==> src/rtl/vga_timing_gen_if.sv <==
// Renderer and DAC signal bundle for the VGA raster master.
// master = timing generator, slave = renderer/DAC side.
interface vga_timing_gen_if;
    logic [23:0] color;
    logic        test_mode;
    logic [9:0]  x_curr;
    logic [8:0]  y_curr;
    logic        frame_start;
    logic [7:0]  vga_r;
    logic [7:0]  vga_g;
    logic [7:0]  vga_b;
    logic        vga_hs;
    logic        vga_vs;
    logic        vga_blank_n;
    logic        vga_sync_n;
    logic        vga_clk;

    modport master (
        input  color, test_mode,
        output x_curr, y_curr, frame_start,
        output vga_r, vga_g, vga_b, vga_hs, vga_vs, vga_blank_n, vga_sync_n, vga_clk
    );

    modport slave (
        output color, test_mode,
        input  x_curr, y_curr, frame_start,
        input  vga_r, vga_g, vga_b, vga_hs, vga_vs, vga_blank_n, vga_sync_n, vga_clk
    );
endinterface

==> src/rtl/vga_timing_gen.sv <==
// VGA raster master: publishes clamped pixel coordinate, registers color/sync/blank one pixel later.
// No backpressure; optional colour-bar generator under VGA_TEST_PATTERN_EN.
module vga_timing_gen #(
    parameter int CLK_DIV  = 2,
    parameter int H_ACTIVE = 640,
    parameter int H_FP     = 16,
    parameter int H_SYNC   = 96,
    parameter int H_BP     = 48,
    parameter int V_ACTIVE = 480,
    parameter int V_FP     = 10,
    parameter int V_SYNC   = 2,
    parameter int V_BP     = 33
) (
    input  logic             clk,
    input  logic             reset,
    vga_timing_gen_if.master vga
);

    localparam int DIV_W = (CLK_DIV > 2) ? $clog2(CLK_DIV) : 1;
    localparam logic [DIV_W-1:0] DIV_LAST = DIV_W'(CLK_DIV - 1);
    localparam logic [DIV_W-1:0] DIV_HALF = DIV_W'(CLK_DIV / 2);

    localparam logic [9:0] H_ACT  = 10'(H_ACTIVE);
    localparam logic [9:0] H_LAST = 10'(H_ACTIVE + H_FP + H_SYNC + H_BP - 1);
    localparam logic [9:0] HS_BEG = 10'(H_ACTIVE + H_FP);
    localparam logic [9:0] HS_END = 10'(H_ACTIVE + H_FP + H_SYNC);
    localparam logic [9:0] X_MAX  = 10'(H_ACTIVE - 1);

    localparam logic [9:0] V_ACT  = 10'(V_ACTIVE);
    localparam logic [9:0] V_LAST = 10'(V_ACTIVE + V_FP + V_SYNC + V_BP - 1);
    localparam logic [9:0] VS_BEG = 10'(V_ACTIVE + V_FP);
    localparam logic [9:0] VS_END = 10'(V_ACTIVE + V_FP + V_SYNC);
    localparam logic [8:0] Y_MAX  = 9'(V_ACTIVE - 1);

    logic [DIV_W-1:0] div_cnt;
    logic [DIV_W-1:0] div_nxt;
    logic             pix_en;
    logic             run;
    logic [9:0]       h_cnt;
    logic [9:0]       v_cnt;
    logic             h_wrap;
    logic             v_wrap;
    logic             active;
    logic             hs_raw;
    logic             vs_raw;
    logic [9:0]       x_pos;
    logic [8:0]       y_pos;
    logic [23:0]      pix_rgb;

    logic [23:0]      rgb_q;
    logic             hs_q;
    logic             vs_q;
    logic             blank_n_q;
    logic             vga_clk_q;

    always_comb begin
        pix_en = (div_cnt == DIV_LAST);
        div_nxt = pix_en ? '0 : div_cnt + 1'b1;
        h_wrap = (h_cnt == H_LAST);
        v_wrap = (v_cnt == V_LAST);
        active = (h_cnt < H_ACT) && (v_cnt < V_ACT);
        hs_raw = !((h_cnt >= HS_BEG) && (h_cnt < HS_END));
        vs_raw = !((v_cnt >= VS_BEG) && (v_cnt < VS_END));
        // Clamp so renderers never see coordinates outside the visible area
        x_pos = (h_cnt < H_ACT) ? h_cnt : X_MAX;
        y_pos = (v_cnt < V_ACT) ? v_cnt[8:0] : Y_MAX;
    end

`ifdef VGA_TEST_PATTERN_EN
    logic [2:0]  bar;
    logic [23:0] pat_rgb;

    always_comb begin
        bar = 3'(x_pos / 10'd80);
        pat_rgb = 24'h000000;
        case (bar)
            3'd0: pat_rgb = 24'hFFFFFF;
            3'd1: pat_rgb = 24'hFFFF00;
            3'd2: pat_rgb = 24'h00FFFF;
            3'd3: pat_rgb = 24'h00FF00;
            3'd4: pat_rgb = 24'hFF00FF;
            3'd5: pat_rgb = 24'hFF0000;
            3'd6: pat_rgb = 24'h0000FF;
            3'd7: pat_rgb = 24'h000000;
            default: pat_rgb = 24'h000000;
        endcase
        pix_rgb = vga.test_mode ? pat_rgb : vga.color;
    end
`else
    logic unused_test_mode;
    assign unused_test_mode = vga.test_mode;
    assign pix_rgb = vga.color;
`endif

    // vga_clk is registered from the next divider value so it rises mid-pixel without glitches
    always_ff @(posedge clk or negedge reset) begin
        if (!reset) begin
            div_cnt   <= '0;
            vga_clk_q <= 1'b0;
        end else begin
            div_cnt   <= div_nxt;
            vga_clk_q <= (div_nxt >= DIV_HALF);
        end
    end

    // The first pix_en after reset only arms the raster; pixel (0,0) then lasts a full period
    always_ff @(posedge clk or negedge reset) begin
        if (!reset) begin
            run   <= 1'b0;
            h_cnt <= '0;
            v_cnt <= '0;
        end else if (pix_en) begin
            if (!run) begin
                run <= 1'b1;
            end else if (h_wrap) begin
                h_cnt <= '0;
                v_cnt <= v_wrap ? '0 : v_cnt + 10'd1;
            end else begin
                h_cnt <= h_cnt + 10'd1;
            end
        end
    end

    always_ff @(posedge clk or negedge reset) begin
        if (!reset) begin
            rgb_q     <= '0;
            hs_q      <= 1'b1;
            vs_q      <= 1'b1;
            blank_n_q <= 1'b0;
        end else if (pix_en) begin
            rgb_q     <= active ? pix_rgb : 24'h000000;
            hs_q      <= hs_raw;
            vs_q      <= vs_raw;
            blank_n_q <= active;
        end
    end

    assign vga.x_curr      = x_pos;
    assign vga.y_curr      = y_pos;
    assign vga.frame_start = pix_en && run && h_wrap && v_wrap;
    assign vga.vga_r       = rgb_q[23:16];
    assign vga.vga_g       = rgb_q[15:8];
    assign vga.vga_b       = rgb_q[7:0];
    assign vga.vga_hs      = hs_q;
    assign vga.vga_vs      = vs_q;
    assign vga.vga_blank_n = blank_n_q;
    assign vga.vga_sync_n  = 1'b0;
    assign vga.vga_clk     = vga_clk_q;

endmodule

==> src/flat_wrapper.sv <==
// flat-port wrapper written by rule: the top's interface ports become plain ports
module vga_timing_gen_flat 
#(
    parameter int CLK_DIV  = 2,
    parameter int H_ACTIVE = 640,
    parameter int H_FP     = 16,
    parameter int H_SYNC   = 96,
    parameter int H_BP     = 48,
    parameter int V_ACTIVE = 480,
    parameter int V_FP     = 10,
    parameter int V_SYNC   = 2,
    parameter int V_BP     = 33
)
  (clk, reset, vga_color, vga_test_mode, vga_x_curr, vga_y_curr, vga_frame_start, vga_vga_r, vga_vga_g, vga_vga_b, vga_vga_hs, vga_vga_vs, vga_vga_blank_n, vga_vga_sync_n, vga_vga_clk);
  vga_timing_gen_if vga_i ();
  input  logic clk;
  input  logic reset;
  input wire logic [$bits(vga_i.color)-1:0] vga_color;
  input wire logic [$bits(vga_i.test_mode)-1:0] vga_test_mode;
  output wire logic [$bits(vga_i.x_curr)-1:0] vga_x_curr;
  output wire logic [$bits(vga_i.y_curr)-1:0] vga_y_curr;
  output wire logic [$bits(vga_i.frame_start)-1:0] vga_frame_start;
  output wire logic [$bits(vga_i.vga_r)-1:0] vga_vga_r;
  output wire logic [$bits(vga_i.vga_g)-1:0] vga_vga_g;
  output wire logic [$bits(vga_i.vga_b)-1:0] vga_vga_b;
  output wire logic [$bits(vga_i.vga_hs)-1:0] vga_vga_hs;
  output wire logic [$bits(vga_i.vga_vs)-1:0] vga_vga_vs;
  output wire logic [$bits(vga_i.vga_blank_n)-1:0] vga_vga_blank_n;
  output wire logic [$bits(vga_i.vga_sync_n)-1:0] vga_vga_sync_n;
  output wire logic [$bits(vga_i.vga_clk)-1:0] vga_vga_clk;
  assign vga_i.color = vga_color;
  assign vga_i.test_mode = vga_test_mode;
  assign vga_x_curr = vga_i.x_curr;
  assign vga_y_curr = vga_i.y_curr;
  assign vga_frame_start = vga_i.frame_start;
  assign vga_vga_r = vga_i.vga_r;
  assign vga_vga_g = vga_i.vga_g;
  assign vga_vga_b = vga_i.vga_b;
  assign vga_vga_hs = vga_i.vga_hs;
  assign vga_vga_vs = vga_i.vga_vs;
  assign vga_vga_blank_n = vga_i.vga_blank_n;
  assign vga_vga_sync_n = vga_i.vga_sync_n;
  assign vga_vga_clk = vga_i.vga_clk;
  vga_timing_gen #(.CLK_DIV(CLK_DIV), .H_ACTIVE(H_ACTIVE), .H_FP(H_FP), .H_SYNC(H_SYNC), .H_BP(H_BP), .V_ACTIVE(V_ACTIVE), .V_FP(V_FP), .V_SYNC(V_SYNC), .V_BP(V_BP)) u_core (.clk(clk), .reset(reset), .vga(vga_i));
endmodule
==> config.mk <==
export PLATFORM = asap7
export DESIGN_NAME = vga_timing_gen_flat
export DESIGN_NICKNAME = d
export VERILOG_FILES = /design/src/rtl/vga_timing_gen_if.sv /design/src/rtl/vga_timing_gen.sv /design/src/flat_wrapper.sv
export SDC_FILE = /design/constraint.sdc
export NUM_CORES = 1
export LEC_CHECK = 0
export BUFFER_PORTS_ARGS = -buffer_cell BUFx2_ASAP7_75t_R
export CORE_MARGIN = 2
export CORE_UTILIZATION = 50
export CORNER = TC
export DETAILED_ROUTE_END_ITERATION = 10
export MAX_ROUTING_LAYER = M5
export PLACE_DENSITY = 0.77
export SYNTH_ARGS = -nofsm -noshare
export SYNTH_HDL_FRONTEND = slang
export SYNTH_SLANG_ARGS = --single-unit
==> constraint.sdc <==
# times in ps, capacitances in fF
create_clock -name clk -period 440 [get_ports clk]
set_input_delay 66 -clock clk [delete_from_list [all_inputs] [get_ports clk]]
set_output_delay 66 -clock clk [all_outputs]
set_load 2 [all_outputs]
==> out/metrics.csv, run 1 <==
stage,metric,value,unit
worst_setup_path,critical path endpoint category,output pin,
timing,RSZ-0062 raised after global routing,no,
clocking,CTS Sinks,49,
floorplanning,initial core utilization,0.5196,
layout,fin cells,399,
logic_synthesis,synth top area cells,"DFFASRHQNx1 53%, AO22x1 9.1%, INVx1 4.8%",
clocking,clock tree buffer depth,2,
worst_setup_path,Worst setup SP type,flip-flop,
worst_setup_path,CP Data Arrival Time,352,ps
worst_hold_path,Hold EP,u_core.rgb_q[8],
timing,fmax,2.394,GHz
clocking,CTS tree,built,
floorplanning,Die Span Y,12.34,um
worst_setup_path,CP max FO,12,
floorplanning,Die W,12.34,um
worst_hold_path,Hold/Removal Path Class,input port to flip-flop,
power_and_ir_drop,Pleak,31.09,nW
worst_setup_path,CP Cell Sequence,NAND2x1 -> OR4x1 -> OR5x1 -> INVx1 -> BUFx2,
logic_synthesis,Synth Area per Inst,0.1559,sq um
place,Port Buffers,73,
clocking,"Clk pin slew, worst setup/hold paths",45,ps
layout,Multi-input gate area,13.22,sq um
layout,Register Area,18.57,sq um
place,Post-Place Cells,391,
clocking,CTS root buffer,BUFx2,
place,DP Wirelength,551.4,um
detailed_routing,drt total wl,732,um
layout,share of layout cells above drive strength 1,0.3363,
timing,worst hold margin,19.08,ps
grt,overflow left after global routing,0,
grt,first-pass GRT wire length,1157,um
worst_setup_path,R2R Path Start,u_core.run,
timing,final setup TNS,0,ps
timing,min Tclk post-route,417.7,ps
logic_synthesis,Mapped Cells,223,
logic_synthesis,yosys warns,1,
worst_setup_path,WS Path Type,flip-flop to output pin,
job,max cap viols,0,
floorplanning,die area,152.3,sq um
worst_setup_path,crit path launch,u_core.h_cnt[5],
place,Placer Congestion,0.5687,
layout,fillers,388,
layout,post-layout net count,365,
timing,fin crit share,0.9494,
logic_synthesis,Mapped Area,34.77,sq um
logic_synthesis,register area share after synthesis,0.5342,
grt,Total GRT Usage,0.07603,
timing,Pins Over Slew Limit,0,
timing,Slew headroom,0.2983,
power_and_ir_drop,Power Dens Cells,4386,nW/um^2
logic_synthesis,Synth top area share,0.5342,
worst_setup_path,Critical Path Stages,5,
detailed_routing,DR vias/cell,6.195,
timing,Hold Fails Final Rpt,0,
worst_setup_path,Crit-path slowest cell,DFFASRHQNx1,
worst_setup_path,flop-to-flop setup slack,101,ps
layout,Final Cell Area,43.74,sq um
clocking,hold-fix buffers at CTS,0,
clocking,TritonCTS Buffers,5,
logic_synthesis,largest area contributor in the netlist,DFFASRHQNx1,
floorplanning,IO Pins,76,
clocking,post-CTS sizing,0,
detailed_routing,# DRC,0,
detailed_routing,vias,2472,
worst_setup_path,CP peak stage delay,90,ps
layout,Area Growth Syn to Fin,25.79,%
place,Area after DPL,42.89,sq um
worst_setup_path,Top Family by Delay on Critical Path,simple AND/OR/NAND/NOR gates,
grt,vias in the first global route,2314,
worst_setup_path,R2R depth,5,
run_status,status,finished clean,
logic_synthesis,synth unique cells,26,
floorplanning,Rows,30,
worst_hold_path,worst hold path cell count,2,
timing,Slew @ Worst Pin,224.5,ps
floorplanning,core area,66.92,sq um
timing,endpoints failing setup,0,
worst_setup_path,CP required,374,ps
detailed_routing,Wirelength per Cell,1.835,um
power_and_ir_drop,Total Power,0.1918,mW
power_and_ir_drop,VDD IR max,1374,uV
detailed_routing,1st-pass router iterations,2,
worst_setup_path,FF-to-FF End,u_core.v_cnt[8],
timing,Final Skew,5.592,ps
detailed_routing,Final ANT Viol Nets,0,
clocking,post-CTS setup buffers,0,
worst_setup_path,Buf/Inv on CP,2,
detailed_routing,DR iter-0 viols,77,
clocking,worst skew pair latency,58,ps
clocking,CTS H-tree lvls,2,
layout,Inserted Diodes,0,
worst_hold_path,Worst Min Path Start,vga_color[8],
grt,largest net degree at the start of global routing,50,
logic_synthesis,"FF+latch count, synth",49,
-- synth_stat cells --
| master | number |
|---|---|
| AND2x2 | 7 |
| AND3x1 | 4 |
| AO21x1 | 3 |
| AO22x1 | 24 |
| BUFx2 | 12 |
| BUFx3 | 1 |
| BUFx4f | 1 |
| BUFx6f | 1 |
| DFFASRHQNx1 | 49 |
| INVx1 | 38 |
| NAND2x1 | 18 |
| NAND3x1 | 1 |
| NOR2x1 | 2 |
| NOR3x1 | 2 |
| OA211x2 | 3 |
| OA21x2 | 3 |
| OA22x2 | 1 |
| OAI21x1 | 6 |
| OR2x2 | 6 |
| OR3x1 | 9 |
| OR4x1 | 12 |
| OR5x1 | 7 |
| TIEHIx1 | 1 |
| TIELOx1 | 1 |
| XNOR2x2 | 5 |
| XOR2x2 | 6 |
-- flip-flops by register name, indices dropped and copies added (netlist names) --
name	cells
u_core.run	1
u_core.vga.vga_vs	1
u_core.vga.vga_blank_n	1
u_core.vga.vga_hs	1
u_core.rgb_q	24
u_core.v_cnt	10
u_core.div_cnt	1
u_core.h_cnt	10
-- power by group --
part / leakage [nW] / internal (mW) / switching [mW]
Clock: 1.01 / 0.0303 / 0.0433
Sequential: 8.49 / 0.0973 / 0.000906
Combinational: 21.6 / 0.00802 / 0.0121
-- kinds of logic after synthesis --
family | after synthesis | synth area share
AND/OR/NAND/NOR | 68 | 0.1883
buffers and inverters | 53 | 0.08302
flip-flops | 49 | 0.5342
AO/OA/AOI/OAI | 40 | 0.1413
XOR/XNOR | 11 | 0.05073
other | 2 | 0.002516
-- cells in the final DEF (no fill, tap or decap), types with 7 or more instances in the layout --
cell / netlist / layout
AND2x2: 7 / 7
BUFx2: 12 / 78
OR5x1: 7 / 7
AO22x1: 24 / 24
OR4x1: 12 / 12
DFFASRHQNx1: 49 / 49
INVx1: 38 / 38
NAND2x1: 18 / 18
OR3x1: 9 / 9
TIEHIx1: 1 / 49
-- how the worst max path moves through the flow --
stage,end,slack (ps)
5_1_grt,vga_frame_start,4
6_report,vga_frame_start,22
2_1_floorplan,vga_frame_start,108
3_3_place_gp,vga_frame_start,96
4_1_cts,vga_frame_start,22
3_5_place_dp,vga_frame_start,93
-- per-layer routing --
layer | vias to the layer above | wire (um) | track usage
M1 | 922 | - | -
M2 | 1363 | 277 | 0.1285
M3 | 144 | 330 | 0.1102
M4 | 43 | 82 | 0.02551
M5 | 0 | 42 | 0.02238
M6 | 0 | 0 | -
M7 | - | 0 | -
-- cell type report --
| class | instances | area share |
|---|---|---|
| sequential | 49 | 0.4247 |
| clock inverter | 1 | 0.002333 |
| inverter | 38 | 0.03800 |
| tie | 50 | 0.05000 |
| clock buffer | 7 | 0.01700 |
| multi-input combinational | 119 | 0.3023 |
| tap | 60 | 0.04000 |
| timing repair buffer | 75 | 0.1257 |
-- per-stage QoR --
| stage | setup slack [ps] | utilization |
|---|---|---|
| after CTS | 21.62 | 0.6536 |
| after global placement | 95.83 | 0.6410 |
| after detailed placement | 93.01 | 0.6410 |
| after global routing | 3.961 | 0.6536 |
| final | 22.26 | 0.6536 |
| after floorplan | 108.3 | - |
-- worst reg2reg max path, stage delays in order (launching register included) --
cell	delay, ps
DFFASRHQNx1	82
OR5x1	74
OR3x1	41
BUFx3	36
OR5x1	56
XOR2x2	36
No activity file was read; power rests on OpenSTA's default activity.
==> inputs of run 2 (changes only) <==
==> constraint.sdc (replaced) <==
# times in ps, capacitances in fF
create_clock -name clk -period 422 [get_ports clk]
set_input_delay 105.5 -clock clk [delete_from_list [all_inputs] [get_ports clk]]
set_output_delay 105.5 -clock clk [all_outputs]
set_load 2 [all_outputs]
==> run 2 against run 1 <==
  * Register-to-register slack better by 3 ps
  * Combinational power up 5%
  * Largest cell class unchanged
  * Core utilization up 1.5 points
  * Critical path type unchanged
==> out/metrics.csv, run 2 (synthesis gave the netlist of run 1 again) <==
stage,metric,value,unit
clocking,TritonCTS Buffers,5,
detailed_routing,Wirelength per Cell,1.839,um
timing,Slew headroom,0.5395,
detailed_routing,Final ANT Viol Nets,0,
floorplanning,Die W,12.34,um
grt,overflow left after global routing,0,
clocking,CTS H-tree lvls,2,
power_and_ir_drop,internal power,0.1430,mW
worst_setup_path,CP max FO,4,
layout,share of layout cells above drive strength 1,0.3571,
floorplanning,Rows,30,
worst_setup_path,CP Data Arrival Time,303,ps
clocking,"Clk pin slew, worst setup/hold paths",44,ps
timing,fmax,2.445,GHz
grt,first-pass GRT wire length,1184,um
worst_setup_path,Worst setup SP type,flip-flop,
layout,post-layout net count,376,
layout,"commonest non-fill, non-tap cell in the layout",BUFx2,
worst_setup_path,WS Path Type,flip-flop to output pin,
worst_setup_path,Crit-path slowest cell,DFFASRHQNx1,
layout,most frequent cells in the layout,"78 x BUFx2, 49 x DFFASRHQNx1, 49 x TIEHIx1",
power_and_ir_drop,Logic pwr share,0.106,
floorplanning,die area,152.3,sq um
power_and_ir_drop,Switch Pwr,0.05664,mW
worst_setup_path,"most used cell, CP",OR5x1,
floorplanning,initial core utilization,0.5196,
layout,Inserted Diodes,0,
worst_setup_path,CP peak stage delay,69,ps
place,Placer Congestion,0.5780,
power_and_ir_drop,Total Power,0.1997,mW
power_and_ir_drop,VDD IR max,1627,uV
detailed_routing,DR vias/cell,6.161,
worst_hold_path,Hold/Removal Path Class,input port to flip-flop,
power_and_ir_drop,Reg power frac,0.512,
layout,Area Growth Syn to Fin,28.60,%
clocking,CTS root buffer,BUFx2,
timing,min Tclk post-route,408.9,ps
floorplanning,core area,66.92,sq um
job,max cap viols,0,
power_and_ir_drop,Power Dens Cells,4466,nW/um^2
timing,Final WS setup,13.08,ps
layout,Largest register FFs,24,
power_and_ir_drop,Pleak,33.28,nW
grt,Total GRT Usage,0.07802,
worst_setup_path,critical path endpoint category,output pin,
grt,vias in the first global route,2332,
timing,Final Skew,6.225,ps
detailed_routing,# DRC,0,
power_and_ir_drop,Clock power frac,0.382,
timing,Slew @ Worst Pin,147.4,ps
detailed_routing,DR iter-0 viols,86,
clocking,post-CTS sizing,0,
place,Port Buffers,73,
worst_setup_path,CP required,317,ps
timing,worst hold margin,59.94,ps
place,Area after DPL,43.16,sq um
worst_setup_path,Buf/Inv on CP,2,
clocking,CTS tree,built,
timing,RSZ-0062 raised after global routing,no,
worst_setup_path,CP Cell Sequence,OR5x1 -> OR3x1 -> OR5x1 -> INVx1 -> BUFx2,
timing,Pins Over Slew Limit,0,
place,Post-Place Cells,394,
clocking,hold-fix buffers at CTS,0,
layout,Top reg by flops,u_core.rgb_q,
timing,fin crit share,0.9690,
clocking,clock tree buffer depth,2,
detailed_routing,1st-pass router iterations,2,
layout,fillers,389,
floorplanning,Die Span Y,12.34,um
detailed_routing,drt total wl,754,um
run_status,status,finished clean,
clocking,worst skew pair latency,57,ps
floorplanning,IO Pins,76,
grt,largest net degree at the start of global routing,33,
worst_setup_path,Top Family by Delay on Critical Path,simple AND/OR/NAND/NOR gates,
timing,Hold Fails Final Rpt,0,
layout,fin cells,410,
layout,Largest regs,"u_core.rgb_q (24), u_core.h_cnt (10), u_core.v_cnt (10)",
layout,fin util,0.6682,
timing,endpoints failing setup,0,
clocking,CTS Sinks,49,
power_and_ir_drop,switch share,0.2836,
place,pre-CTS WS,64.53,ps
timing,final setup TNS,0,ps
detailed_routing,vias,2526,
place,DP Wirelength,570.6,um
layout,Final Cell Area,44.72,sq um
-- run 2: cell type report --
type | instances | area (sq um) | area share
clock buffer | 7 | 0.7727 | 0.01728
clock inverter | 1 | 0.08748 | 0.001956
inverter | 38 | 1.662 | 0.03717
multi-input combinational | 119 | 13.22 | 0.2957
sequential | 49 | 18.57 | 0.4154
tap | 60 | 1.750 | 0.03913
tie | 50 | 2.187 | 0.04891
timing repair buffer | 86 | 6.459 | 0.1444
-- run 2: worst register-to-register path, stage delays in order, from the launching register on --
cell	delay (ps)
DFFASRHQNx1	69
OR5x1	56
OR3x1	36
BUFx3	21
BUFx3	33
OR5x1	55
XOR2x2	35
-- run 2: path summary, 6_finish.rpt --
kind                            cells past startpoint                endpoint                   start  slack, ps
worst max-delay path                                5         vga_frame_start              u_core.run         13
worst min-delay path                                2        u_core.rgb_q[14]           vga_color[14]         60
worst max register to register                      6         u_core.v_cnt[8]              u_core.run        104
worst min register to register                      2  u_core.vga.vga_blank_n  u_core.vga.vga_blank_n         67
max in group asynchronous                           2        u_core.rgb_q[11]                   reset        257
min in group asynchronous                           1        u_core.rgb_q[23]                   reset         63
-- run 2: repair_timing --
action                     in CTS  in global routing
gates cloned                    0                  0
setup endpoints to repair       1                  1
setup buffers                   4                  4
pin swaps                       0                  3
-- run 2: per-layer routing --
layer	up-vias	wire length, um	track usage
M7	-	0	-
M6	0	0	-
M5	0	46	0.02319
M4	46	93	0.02604
M3	174	342	0.1141
M2	1362	271	0.1307
M1	944	-	-
-- run 2: power by group through the flow --
stage	clock, mW	combinational, mW	sequential, mW
floorplan	0	0.0100	0.106
global placement	0	0.0209	0.106
detailed placement	0	0.0212	0.106
CTS	0.0779	0.0213	0.102
global route	0.0820	0.0227	0.102
finish	0.0762	0.0212	0.102
==> inputs of run 3 (changes only) <==
ABC_AREA = 1   (was not set)
PLACE_DENSITY = 0.76   (was 0.77)
==> run 3 against run 2 <==
  * Fmax is 3.8% higher
  * Critical path depth is 1 higher
  * Largest cell class unchanged
  * Critical endpoint unchanged
  * Final cell count is 15% higher
  * Sequential share of layout area is 3.7 points lower
  * Largest power group unchanged
==> out/metrics.csv, run 3 <==
stage,metric,value,unit
run_status,status,finished clean,
timing,fmax,2.539,GHz
grt,largest net degree at the start of global routing,34,
logic_synthesis,Post-synth top cells,"75 x INVx1, 49 x DFFASRHQNx1, 24 x OAI22x1",
detailed_routing,1st-pass router iterations,2,
detailed_routing,drt total wl,780,um
floorplanning,core area,76.98,sq um
worst_setup_path,WS Path Type,flip-flop to output pin,
place,Placer Congestion,0.5622,
timing,final setup TNS,0,ps
layout,post-layout net count,433,
logic_synthesis,async set-reset flop share out of synthesis,1.000,
clocking,CTS tree,built,
clocking,post-CTS setup buffers,0,
job,max cap viols,0,
worst_hold_path,Hold EP,u_core.rgb_q[21],
floorplanning,Die Span Y,13.00,um
logic_synthesis,Mapped Cells,286,
logic_synthesis,largest area contributor in the netlist,DFFASRHQNx1,
detailed_routing,# DRC,0,
power_and_ir_drop,Power Dens Cells,3935,nW/um^2
logic_synthesis,synth top area cells,"DFFASRHQNx1 46%, OAI22x1 8.6%, INVx1 8.1%",
detailed_routing,vias,2674,
clocking,CTS H-tree lvls,2,
clocking,"Clk pin slew, worst setup/hold paths",44,ps
place,Port Buffers,73,
logic_synthesis,most frequent cell after synthesis,INVx1,
detailed_routing,Wirelength per Cell,1.656,um
clocking,post-CTS sizing,0,
logic_synthesis,"FF+latch count, synth",49,
clocking,CTS Sinks,49,
timing,fin crit share,0.9334,
layout,fin cells,471,
layout,Largest register FFs,24,
worst_setup_path,R2R depth,7,
clocking,worst skew pair latency,57,ps
place,Post-Place Cells,463,
floorplanning,Rows,32,
logic_synthesis,synth unique cells,32,
timing,Slew @ Worst Pin,151.0,ps
floorplanning,initial core utilization,0.5258,
power_and_ir_drop,VDD IR max,1367,uV
layout,Area Growth Syn to Fin,21.40,%
timing,min Tclk post-route,393.9,ps
grt,overflow left after global routing,0,
layout,Top reg by flops,u_core.rgb_q,
floorplanning,IO Pins,76,
layout,share of layout cells above drive strength 1,0.2850,
worst_hold_path,Hold/Removal Path Class,flip-flop to flip-flop,
place,DP Wirelength,633.5,um
clocking,CTS root buffer,BUFx2,
detailed_routing,DR vias/cell,5.677,
timing,Slew headroom,0.5282,
logic_synthesis,Mapped Area,40.47,sq um
grt,vias in the first global route,2494,
worst_hold_path,Worst Min Path Start,u_core.rgb_q[21],
power_and_ir_drop,Pleak,35.94,nW
timing,endpoints failing setup,0,
logic_synthesis,Synth Area per Inst,0.1415,sq um
clocking,TritonCTS Buffers,5,
worst_setup_path,Worst setup SP type,flip-flop,
worst_setup_path,CP max FO,9,
layout,most frequent cells in the layout,"78 x BUFx2, 75 x INVx1, 49 x DFFASRHQNx1, 49 x TIEHIx1, 24 x OAI22x1",
detailed_routing,DR iter-0 viols,60,
layout,"commonest non-fill, non-tap cell in the layout",BUFx2,
logic_synthesis,yosys warns,1,
layout,Inserted Diodes,0,
layout,fin util,0.6383,
clocking,hold-fix buffers at CTS,0,
logic_synthesis,Synth top area share,0.4589,
floorplanning,Die W,13.00,um
power_and_ir_drop,Total Power,0.1933,mW
grt,Total GRT Usage,0.07424,
worst_setup_path,CP required,317,ps
timing,RSZ-0062 raised after global routing,no,
timing,Hold Fails Final Rpt,0,
timing,Pins Over Slew Limit,0,
grt,first-pass GRT wire length,1247,um
floorplanning,die area,168.9,sq um
timing,Final Skew,6.229,ps
worst_setup_path,R2R Path Start,u_core.h_cnt[9],
worst_setup_path,critical path endpoint category,output pin,
detailed_routing,Final ANT Viol Nets,0,
logic_synthesis,Most used DFF post-synth,DFFASRHQNx1,
worst_setup_path,CP Data Arrival Time,288,ps
layout,Largest regs,"u_core.rgb_q (24), u_core.h_cnt (10), u_core.v_cnt (10)",
logic_synthesis,register area share after synthesis,0.4589,
worst_hold_path,worst hold path cell count,1,
clocking,clock tree buffer depth,2,
worst_setup_path,FF-to-FF End,u_core.v_cnt[8],
timing,worst hold margin,53.91,ps
worst_setup_path,flop-to-flop setup slack,129,ps
run 3: cell types whose count changed after synthesis, sizes merged, moves of 6 or more:
cell / change
INV: +39
NOR2: +31
AO22: -24
OAI22: +24
OR4: -11
AOI21: +8
OR5: -7
OR2: -6
run 3: cell type report:
class	instances	area [sq um]
tap	64	1.866
clock inverter	2	0.1604
inverter	77	3.412
sequential	49	18.57
fill	461	27.85
timing repair buffer	78	5.759
tie	50	2.187
multi-input combinational	145	16.64
clock buffer	6	0.5395
run 3: how the worst max path moves through the flow:
stage,start,cells past startpoint,slack [ps],end
after global placement,u_core.h_cnt[9],6,100,vga_frame_start
final,u_core.h_cnt[9],6,28,vga_frame_start
after detailed placement,u_core.h_cnt[8],6,98,vga_frame_start
after CTS,u_core.h_cnt[9],6,26,vga_frame_start
after global routing,u_core.h_cnt[8],6,13,vga_frame_start
after floorplan,u_core.h_cnt[2],6,104,vga_frame_start
run 3: kinds of logic (layout without fill, tap and decap cells):
group / after synthesis / after routing / synth area share
AOI/OAI and AO/OA: 51 / 51 / 0.1635
and+or+nand+nor: 90 / 90 / 0.2316
xor gates and xnor gates: 4 / 4 / 0.01585
other: 2 / 50 / 0.002161
DFF: 49 / 49 / 0.4589
buffers and inverters: 90 / 163 / 0.1279
run 3: critical path, cell delays in order (launching register included):
cell and delay [ps]:
DFFASRHQNx1 93, NOR2x2 36, INVx1 24, NOR2x2 22
NAND2x2 19, NOR2x1 13, BUFx2 23
run 3: per-layer routing:
metal	GRT usage	routed length, um	vias to the layer above
M1	-	-	1065
M2	0.1339	312	1422
M3	0.1038	340	157
M4	0.02689	98	30
M5	0.01511	29	0
M6	-	0	0
M7	-	0	-
run 3: stage by stage:
step | instance area (sq um) | setup WS, ps
2_1_floorplan | 42.57 | 103.6
3_3_place_gp | 48.43 | 99.95
3_5_place_dp | 48.43 | 98.39
4_1_cts | 49.13 | 25.97
5_1_grt | 49.13 | 12.72
6_report | 49.13 | 28.09
run 3: report_power, final:
part / leakage, nW / switching, mW / internal (mW)
clock network: 0.759 / 0.0444 / 0.0223
registers: 8.49 / 0.00263 / 0.101
logic: 26.7 / 0.0139 / 0.00869
